[src/rtl/idecode_pkg.sv]
// Shared decode-stage definitions: widths, opcode/funct values, ALUOp codes,
// ex_ctrl bit positions and the immediate sign-extension helper.
package idecode_pkg;

  localparam int WORD = 32;
  localparam int NREG = 32;

  // Primary opcodes understood by the decoder
  localparam logic [5:0] OP_RTYPE = 6'h00;
  localparam logic [5:0] OP_J     = 6'h02;
  localparam logic [5:0] OP_BEQ   = 6'h04;
  localparam logic [5:0] OP_BNE   = 6'h05;
  localparam logic [5:0] OP_ADDI  = 6'h08;
  localparam logic [5:0] OP_LW    = 6'h23;
  localparam logic [5:0] OP_SW    = 6'h2B;

  // R-type function codes
  localparam logic [5:0] FN_ADD = 6'h20;
  localparam logic [5:0] FN_SUB = 6'h22;
  localparam logic [5:0] FN_AND = 6'h24;
  localparam logic [5:0] FN_OR  = 6'h25;
  localparam logic [5:0] FN_SLT = 6'h2A;

  // ALUOp encodings handed to execute
  localparam logic [1:0] ALUOP_ADD   = 2'b00;
  localparam logic [1:0] ALUOP_RTYPE = 2'b10;

  // Bit positions inside the 9-bit ex_ctrl word
  localparam int CTRL_REGWRITE = 8;
  localparam int CTRL_MEMTOREG = 7;
  localparam int CTRL_MEMREAD  = 6;
  localparam int CTRL_MEMWRITE = 5;
  localparam int CTRL_ALUSRC   = 4;
  localparam int CTRL_REGDST   = 3;
  localparam int CTRL_ALUOP_HI = 2;
  localparam int CTRL_ALUOP_LO = 1;
  localparam int CTRL_BRANCH   = 0;

  // Sign-extend a 16-bit immediate to the datapath width
  function automatic logic [WORD-1:0] sext16(input logic [15:0] imm);
    return {{(WORD-16){imm[15]}}, imm};
  endfunction

endpackage

[src/rtl/idecode_regfile.sv]
// 32-entry register file: two combinational read ports with write-back
// bypass, one write port, register 0 hardwired to zero, synchronous clear.
module idecode_regfile
  import idecode_pkg::*;
(
  input  logic            clk_i,
  input  logic            reset_ni,
  input  logic [4:0]      ra1_i,
  input  logic [4:0]      ra2_i,
  output logic [WORD-1:0] rd1_o,
  output logic [WORD-1:0] rd2_o,
  input  logic            we_i,
  input  logic [4:0]      wa_i,
  input  logic [WORD-1:0] wd_i
);

  logic [WORD-1:0] regs_q [NREG];

  // Storage update: clear everything on reset, otherwise accept WB writes to r1..r31
  always_ff @(posedge clk_i) begin
    if (!reset_ni) begin
      for (int i = 0; i < NREG; i++) begin
        regs_q[i] <= {WORD{1'b0}};
      end
    end else if (we_i && (wa_i != 5'd0)) begin
      regs_q[wa_i] <= wd_i;
    end
  end

  // Read port 1: zero for r0, bypass a same-cycle WB write, else stored value
  always_comb begin
    rd1_o = {WORD{1'b0}};
    if (ra1_i == 5'd0) begin
      rd1_o = {WORD{1'b0}};
    end else if (we_i && (wa_i == ra1_i)) begin
      rd1_o = wd_i;
    end else begin
      rd1_o = regs_q[ra1_i];
    end
  end

  // Read port 2: same policy as port 1
  always_comb begin
    rd2_o = {WORD{1'b0}};
    if (ra2_i == 5'd0) begin
      rd2_o = {WORD{1'b0}};
    end else if (we_i && (wa_i == ra2_i)) begin
      rd2_o = wd_i;
    end else begin
      rd2_o = regs_q[ra2_i];
    end
  end

endmodule

[src/rtl/idecode.sv]
// Instruction decode stage: control decode, load-use and branch hazard
// detection, early branch/jump resolution and the ID/EX pipeline register.
module idecode
  import idecode_pkg::*;
(
  input  logic            clk,
  input  logic            reset,
  input  logic [WORD-1:0] nPC_id,
  input  logic [WORD-1:0] IR_id,
  input  logic            wb_en,
  input  logic [4:0]      wb_addr,
  input  logic [WORD-1:0] wb_data,
  input  logic            mem_RegWrite,
  input  logic [4:0]      mem_dst,
  output logic            PCSrc,
  output logic [WORD-1:0] BrDest,
  output logic            Stall,
  output logic [8:0]      ex_ctrl,
  output logic [WORD-1:0] ex_rs_data,
  output logic [WORD-1:0] ex_rt_data,
  output logic [WORD-1:0] ex_imm,
  output logic [4:0]      ex_rs,
  output logic [4:0]      ex_rt,
  output logic [4:0]      ex_rd,
  output logic [WORD-1:0] ex_nPC
);

  logic [5:0]      op_s, funct_s;
  logic [4:0]      rs_s, rt_s, rd_s;
  logic [15:0]     imm16_s;
  logic            unused_shamt_s;
  logic [WORD-1:0] rs_data_s, rt_data_s;
  logic [8:0]      ctrl_s;
  logic            is_beq_s, is_bne_s, is_j_s;
  logic            load_use_s, br_hazard_s, stall_s;
  logic [4:0]      ex_dst_s;

  logic [8:0]      ex_ctrl_d, ex_ctrl_q;
  logic [WORD-1:0] ex_rs_data_d, ex_rs_data_q, ex_rt_data_d, ex_rt_data_q;
  logic [WORD-1:0] ex_imm_d, ex_imm_q, ex_nPC_d, ex_nPC_q;
  logic [4:0]      ex_rs_d, ex_rs_q, ex_rt_d, ex_rt_q, ex_rd_d, ex_rd_q;

  assign op_s           = IR_id[31:26];
  assign rs_s           = IR_id[25:21];
  assign rt_s           = IR_id[20:16];
  assign rd_s           = IR_id[15:11];
  assign funct_s        = IR_id[5:0];
  assign imm16_s        = IR_id[15:0];
  assign unused_shamt_s = ^IR_id[10:6];

  idecode_regfile u_regfile (
    .clk_i    (clk),
    .reset_ni (reset),
    .ra1_i    (rs_s),
    .ra2_i    (rt_s),
    .rd1_o    (rs_data_s),
    .rd2_o    (rt_data_s),
    .we_i     (wb_en),
    .wa_i     (wb_addr),
    .wd_i     (wb_data)
  );

  // Main control decode; anything unrecognised becomes an all-zero nop
  always_comb begin
    ctrl_s   = 9'd0;
    is_beq_s = 1'b0;
    is_bne_s = 1'b0;
    is_j_s   = 1'b0;
    case (op_s)
      OP_RTYPE: begin
        case (funct_s)
          FN_ADD, FN_SUB, FN_AND, FN_OR, FN_SLT: begin
            ctrl_s[CTRL_REGWRITE] = 1'b1;
            ctrl_s[CTRL_REGDST]   = 1'b1;
            ctrl_s[CTRL_ALUOP_HI:CTRL_ALUOP_LO] = ALUOP_RTYPE;
          end
          default: ctrl_s = 9'd0;
        endcase
      end
      OP_LW: begin
        ctrl_s[CTRL_REGWRITE] = 1'b1;
        ctrl_s[CTRL_MEMTOREG] = 1'b1;
        ctrl_s[CTRL_MEMREAD]  = 1'b1;
        ctrl_s[CTRL_ALUSRC]   = 1'b1;
        ctrl_s[CTRL_ALUOP_HI:CTRL_ALUOP_LO] = ALUOP_ADD;
      end
      OP_SW: begin
        ctrl_s[CTRL_MEMWRITE] = 1'b1;
        ctrl_s[CTRL_ALUSRC]   = 1'b1;
        ctrl_s[CTRL_ALUOP_HI:CTRL_ALUOP_LO] = ALUOP_ADD;
      end
      OP_ADDI: begin
        ctrl_s[CTRL_REGWRITE] = 1'b1;
        ctrl_s[CTRL_ALUSRC]   = 1'b1;
        ctrl_s[CTRL_ALUOP_HI:CTRL_ALUOP_LO] = ALUOP_ADD;
      end
      OP_BEQ:  is_beq_s = 1'b1;
      OP_BNE:  is_bne_s = 1'b1;
      OP_J:    is_j_s   = 1'b1;
      default: ctrl_s = 9'd0;
    endcase
  end

  assign ex_dst_s = ex_ctrl_q[CTRL_REGDST] ? ex_rd_q : ex_rt_q;

  // Hazard detection: a load feeding ID, or a branch whose operands are still in flight
  always_comb begin
    load_use_s  = ex_ctrl_q[CTRL_MEMREAD] && (ex_rt_q != 5'd0) &&
                  ((ex_rt_q == rs_s) || (ex_rt_q == rt_s));
    br_hazard_s = 1'b0;
    if (is_beq_s || is_bne_s) begin
      br_hazard_s =
        ((rs_s != 5'd0) && ((ex_ctrl_q[CTRL_REGWRITE] && (ex_dst_s == rs_s)) ||
                            (mem_RegWrite && (mem_dst == rs_s)))) ||
        ((rt_s != 5'd0) && ((ex_ctrl_q[CTRL_REGWRITE] && (ex_dst_s == rt_s)) ||
                            (mem_RegWrite && (mem_dst == rt_s))));
    end else begin
      br_hazard_s = 1'b0;
    end
    stall_s = load_use_s || br_hazard_s;
  end

  // Early branch/jump resolution; redirect is suppressed while stalled
  always_comb begin
    PCSrc  = 1'b0;
    BrDest = {WORD{1'b0}};
    if (is_beq_s || is_bne_s) begin
      BrDest = nPC_id + sext16(imm16_s);
      PCSrc  = !stall_s && (is_beq_s ? (rs_data_s == rt_data_s)
                                     : (rs_data_s != rt_data_s));
    end else if (is_j_s) begin
      BrDest = {nPC_id[31:26], IR_id[25:0]};
      PCSrc  = !stall_s;
    end else begin
      PCSrc  = 1'b0;
      BrDest = {WORD{1'b0}};
    end
  end

  assign Stall = stall_s;

  // ID/EX next state: a zero bubble on stall, otherwise the decoded instruction
  always_comb begin
    ex_ctrl_d    = 9'd0;
    ex_rs_data_d = {WORD{1'b0}};
    ex_rt_data_d = {WORD{1'b0}};
    ex_imm_d     = {WORD{1'b0}};
    ex_nPC_d     = {WORD{1'b0}};
    ex_rs_d      = 5'd0;
    ex_rt_d      = 5'd0;
    ex_rd_d      = 5'd0;
    if (!stall_s) begin
      ex_ctrl_d    = ctrl_s;
      ex_rs_data_d = rs_data_s;
      ex_rt_data_d = rt_data_s;
      ex_imm_d     = sext16(imm16_s);
      ex_nPC_d     = nPC_id;
      ex_rs_d      = rs_s;
      ex_rt_d      = rt_s;
      ex_rd_d      = rd_s;
    end else begin
      ex_ctrl_d    = 9'd0;
    end
  end

  // ID/EX pipeline register with synchronous active-low clear
  always_ff @(posedge clk) begin
    if (!reset) begin
      ex_ctrl_q    <= 9'd0;
      ex_rs_data_q <= {WORD{1'b0}};
      ex_rt_data_q <= {WORD{1'b0}};
      ex_imm_q     <= {WORD{1'b0}};
      ex_nPC_q     <= {WORD{1'b0}};
      ex_rs_q      <= 5'd0;
      ex_rt_q      <= 5'd0;
      ex_rd_q      <= 5'd0;
    end else begin
      ex_ctrl_q    <= ex_ctrl_d;
      ex_rs_data_q <= ex_rs_data_d;
      ex_rt_data_q <= ex_rt_data_d;
      ex_imm_q     <= ex_imm_d;
      ex_nPC_q     <= ex_nPC_d;
      ex_rs_q      <= ex_rs_d;
      ex_rt_q      <= ex_rt_d;
      ex_rd_q      <= ex_rd_d;
    end
  end

  assign ex_ctrl    = ex_ctrl_q;
  assign ex_rs_data = ex_rs_data_q;
  assign ex_rt_data = ex_rt_data_q;
  assign ex_imm     = ex_imm_q;
  assign ex_nPC     = ex_nPC_q;
  assign ex_rs      = ex_rs_q;
  assign ex_rt      = ex_rt_q;
  assign ex_rd      = ex_rd_q;

endmodule

[config.mk]
export PLATFORM = ihp-sg13g2
export DESIGN_NAME = idecode
export DESIGN_NICKNAME = d
export VERILOG_FILES = /design/src/rtl/idecode_pkg.sv /design/src/rtl/idecode_regfile.sv /design/src/rtl/idecode.sv
export SDC_FILE = /design/constraint.sdc
export NUM_CORES = 2
export LEC_CHECK = 0
export BUFFER_PORTS_ARGS = -buffer_cell sg13g2_buf_4
export CAP_MARGIN = 25
export CORE_MARGIN = 30
export CORE_UTILIZATION = 35
export CTS_BUF_LIST = sg13g2_buf_8 sg13g2_buf_16
export CTS_CLUSTER_SIZE = 6
export DETAILED_ROUTE_END_ITERATION = 10
export SETUP_SLACK_MARGIN = 0.5
export SLEW_MARGIN = 20
export SYNTH_ARGS = -nofsm -noshare
export SYNTH_HDL_FRONTEND = slang
export SYNTH_SLANG_ARGS = --single-unit
[constraint.sdc]
create_clock -name clk -period 6.02 [get_ports clk]
set_input_delay 0.301 -clock clk [delete_from_list [all_inputs] [get_ports clk]]
set_output_delay 0.301 -clock clk [all_outputs]
set_load 0.05 [all_outputs]
# After elaboration in Yosys (flattened, before gate mapping)
# Memory sizes are Yosys's and may differ from the RTL's.
# Index checks and enable logic that the tools add are counted.
[totals]
ram_bits = 1024
regBits = 136
word_cells = 94
input_bits = 110
out_inout_bits = 186
n_memories = 1
[classes]
mux = 27
addsub = 1
bitwise_logic = 2
n_reduce_logical = 32
n_eq_ne = 21
[memory_table]
columns = ["memory", "words", "width", "rd", "rd_clocked_by_memory_dff", "wr", "line", "source"]
rows = [
  ["u_regfile.regs_q", 32, 32, 2, 0, 32, "idecode_regfile.sv:17", "logic [WORD-1:0] regs_q [NREG];"],
]
[op_table]
columns = ["cell", "n"]
rows = [
  ["2-to-1 mux 32 bit", 7],
  ["== test 6 bit (second input constant)", 7],
  ["== test 5 bit", 8],
  ["adder 32 bit", 1],
  ["== test 32 bit", 1],
  ["inequality test 32 bit", 1],
  ["OR reduction 32 bit", 1],
  ["nonzero test 5 bit", 4],
  ["2-to-1 mux 1 bit", 15],
  ["== test 6 x 3 -> 1 bit (second input constant)", 2],
  ["logical AND 1 bit", 12],
  ["logical NOT 5 bit", 2],
  ["2-to-1 mux 5 bit", 2],
  ["== test 6 x 2 -> 1 bit (second input constant)", 1],
  ["== test 6 x 4 -> 1 bit (second input constant)", 1],
  ["logical NOT 6 bit", 1],
  ["logical OR 1 bit", 6],
  ["OR reduction 3 bit", 2],
  ["OR reduction 5 bit", 1],
  ["OR reduction 2 bit", 2],
  ["2-to-1 mux 3 bit", 1],
  ["2-to-1 mux 2 bit", 1],
  ["NOT 1 bit", 2],
  ["one-hot mux 1 bit (2 select lines)", 1],
  ["logical NOT 1 bit", 1],
]

# Depth between registers and ports, before layout
[depth]
word_depth = 11
ltp_mapped = 17

# Hierarchy
# A second synthesis with hierarchy kept.
[unflattened]
cells_unflattened = 6852
hier_area_um2 = 122005.0
[modules_own_cells]
columns = ["mod", "area_per_inst_um2", "cells_per_inst", "n_inst"]
rows = [
  ["idecode_regfile", 108832.9, 6044, 1],
  ["idecode", 13172.1, 808, 1],
]

# Worst setup path before layout
# No wires, ideal clock.
[synth_timing]
path_kind = "input port to output port"
from = "input IR_id[23]"
to = "output PCSrc"
path_buffers = 5
path_stages = 12
t_arrival_ns = 2.334
required_time_ns = 5.719
setup_slack_ns = 3.385
cell_sequence = "buf_4 -> buf_8 -> buf_8 -> buf_8 -> buf_2 -> mux4_1 -> mux4_1 -> a22oi_1 -> mux4_1 -> or4_1 -> nor4_2 -> mux2_1"
[synth_between]
elab_chain_len = 10
[synth_rtl]
columns = ["item", "line", "source"]
rows = [
  ["from (decl)", "idecode.sv:9", "input logic [WORD-1:0] IR_id,"],
  ["branches (longest 9 deep; another with memory (32 x 32 bit))", "--", ""],
  ["2-to-1 mux 1 bit *", "idecode.sv:127", "if (is_beq_s || is_bne_s) begin"],
  ["to (decl)", "idecode.sv:15", "output logic PCSrc,"],
]
# Mark *: on every way between the ends.

# Final worst setup path
# Same ends and word-level chain as after synthesis.

==> results.md <==
* Post-Syn Instances at 7015
* Inserted Clock Buffers at 236
* Vias in the first global route at 57400
* Top cells by area, synth: dfrbpq_1, mux4_1, nand2_1
* Num Clock Sinks at 1119
* Hold Crit Class: in2reg
* Pre-antenna DRT Iters at 6
* Initial antenna violation count at 2
* Vias/cell at 6.75
* Synthesis Warnings at 1
* Port bufs at 293
* Clock Latency Late Sink at 0.45 ns
* Core area at 343000 sq um
* Post-Route WL at 363 mm
* Setup violations, final at 0
* GR Util Metal2 at 23.4%
* Power per cell area at 142 nW/um^2
* GR Overflow Total at 0
* Final setup skew at 0.0144 ns
* Most frequent cells in the layout: nand2_1, o21ai_1, dfrbpq_1, tiehi, buf_1
* Slew @ Worst Pin at 1.22 ns
* Worst Path Max Fanout at 8
* Final WS setup at 1.36 ns
* Largest net degree at the start of global routing at 17
* Max cap viols at 0
* Remaining DRCs at 0
* Fin crit share at 77.4%
* Status: complete, but fails checks
* Unrepaired setup endpoints after global routing: false
* Top_reg_cell synth: dfrbpq_1
* Placed instance count at 8522
* Die Ht at 647 um
* Crit path required time at 5.72 ns
* Mapped Area at 120000 sq um
* Non-Filler Instances at 8833
* Die ar. at 418000 sq um
* Crit start category: primary input
* Max-fanout violation count at 1
* Starting density of the core at 35.1%
* CP Data Arrival Time at 4.36 ns
* Commonest non-fill, non-tap cell in the layout: nand2_1
* Longest Clk Path Bufs at 4
* Nets at 8937
* Global-route wire length before repair at 503 mm
* Setup WS pre-CTS at 1.43 ns
* I/O pin count at 296
* Htree depth at 5
* Worst-path clk slew at 0.02 ns
* Leak at 13400 nW
* Setup repair bufs after CTS at 0
* DRT iter0 DRCs at 5158
* HPWL Detailed at 288 mm
* Layout cell share with drive strength beyond 1 at 6.40%
* GR Layer Usage Metal3 at 18.8%
* TritonCTS clock tree: done
* Seq/Total Area, Yosys at 45.5%
* Routing usage on Metal4 at 0.968%
* Post-synth top area cell: dfrbpq_1
* Failing checks: fanout limit
* Worst vdd ir at 5.44 mV
* Via Count at 59600
* Die Width at 647 um
* Final Hold Vio Count at 0
* Tot Pwr at 20.3 mW
* Min Clock Period, post-route at 4.66 ns
* FP Rows at 155
* Final RePlAce weighted congestion at 0.603
* Gr busiest metal: Metal2
* Cell variety after synth at 40
* Fmax at 215 MHz
* Routed len/inst at 41.1 um
* Aggregate global-route resource usage at 10.8%
* Clock root buffer: buf_16
* Setup TNS at 0 ns
* Filler instances at 20400
* CTS resizes at 0
* Post-synthesis area per instance at 17.2 sq um
* Post-route ant nets at 0
* Top cell type's share of synthesized area at 45.5%
* Worst Path Class, Setup: in2out
* Flops & latches, synth at 1119
* Rel. slew slack at 51.3%
* Area grow syn2layout at 19.0%
* Slew Limit Fails at 0
* Crit path capture type: output port
* Num tapcells at 0
routing by layer:
layer	wire length, um	vias to the layer above
Metal1	-	28100
Metal2	156000	28200
Metal3	174000	3080
Metal4	27300	243
Metal5	5100	-
power breakdown:
group / internal (mW) / switching [mW]
sequential: 10.2 / 0.0385
combinational: 0.627 / 0.923
clock: 5.82 / 2.71
worst max-delay path, stage by stage:
cell and delay [ns]:
buf_4 0.12, buf_2 0.20, buf_1 0.24, buf_1 0.31, buf_2 0.27, buf_1 0.30, mux4_1 0.23, nor2_1 0.04
nor3_1 0.24, nor3_1 0.11, a221oi_1 0.56, xnor2_1 0.22, nand4_1 0.27, or4_1 0.28, nor4_2 0.28, mux2_1 0.25
buf_4 0.13
through the flow:
step | area, sq um | hold WS, ns | util [%]
2_1_floorplan | 129000 | 0.274 | -
3_3_place_gp | 131000 | 0.288 | 38.2
3_5_place_dp | 131000 | 0.293 | 38.2
4_1_cts | 143000 | 0.000793 | 41.7
5_1_grt | 143000 | 0.0189 | 41.7
6_report | 143000 | 0.0821 | 41.7
worst paths after layout:
kind | endpoint | from | cells past startpoint | slack [ns]
setup reg to reg | ex_rt_data[11]$_SDFF_PP0_ | ex_ctrl[2]$_SDFF_PP0_ | 13 | 3.47
setup / recovery | PCSrc | IR_id[23] | 17 | 1.36
hold / removal | u_regfile.regs_q[10][1]$_SDFFCE_PN0P_ | wb_data[1] | 3 | 0.08
hold reg to reg | u_regfile.regs_q[21][15]$_SDFFCE_PN0P_ | u_regfile.regs_q[21][15]$_SDFFCE_PN0P_ | 2 | 0.30
registers in the layout (all words and copies together) (netlist names):
register	count
u_regfile.regs_q	992
ex_nPC	32
ex_rs_data	32
ex_rt_data	32
ex_imm	16
ex_ctrl	5
ex_rs	5
ex_rt	5
kinds of logic after synthesis:
logic type | share of synthesized area (%)
AOI/OAI and AO/OA | 11.8
xor gates and xnor gates | 1.05
buffers and inverters | 7.39
DFF | 45.5
muxes | 15.8
other | 0.0121
and+or+nand+nor | 18.5
what timing repair did:
action / in CTS / in global routing
endpoints found under the hold margin: 84 / 0
hold buffers: 67 / 0
endpoints found under the setup margin: 0 / 0
synth_stat cells, types with 14 or more instances:
cell type and number:
dfrbpq_1 1119, mux2_1 137, xor2_1 28, inv_1 68
nand2_1 1930, mux4_1 434, or2_1 34, a221oi_1 91
nand3b_1 14, nor3_1 109, buf_1 605, buf_8 71
a21oi_1 82, a22oi_1 72, nor4_1 36, nand4_1 23
nor2_1 220, a21o_1 27, buf_2 77, o21ai_1 1207
nor2b_1 41, nand2b_1 106, or3_1 18, nand3_1 161
xnor2_1 59, and2_1 81, buf_4 95, or4_1 14
layout make-up:
cell class	count	area, sq um	area share, %
Multi-Input combinational cell	4966	56700	39.6
Sequential cell	1119	54800	38.3
Antenna cell	2	10.9	0.00760
Timing Repair Buffer	1311	12300	8.56
Inverter	72	399	0.279
Clock buffer	242	11000	7.64
Tie cell	1121	8140	5.68
Note: power is estimated with default switching activity, not from simulation.
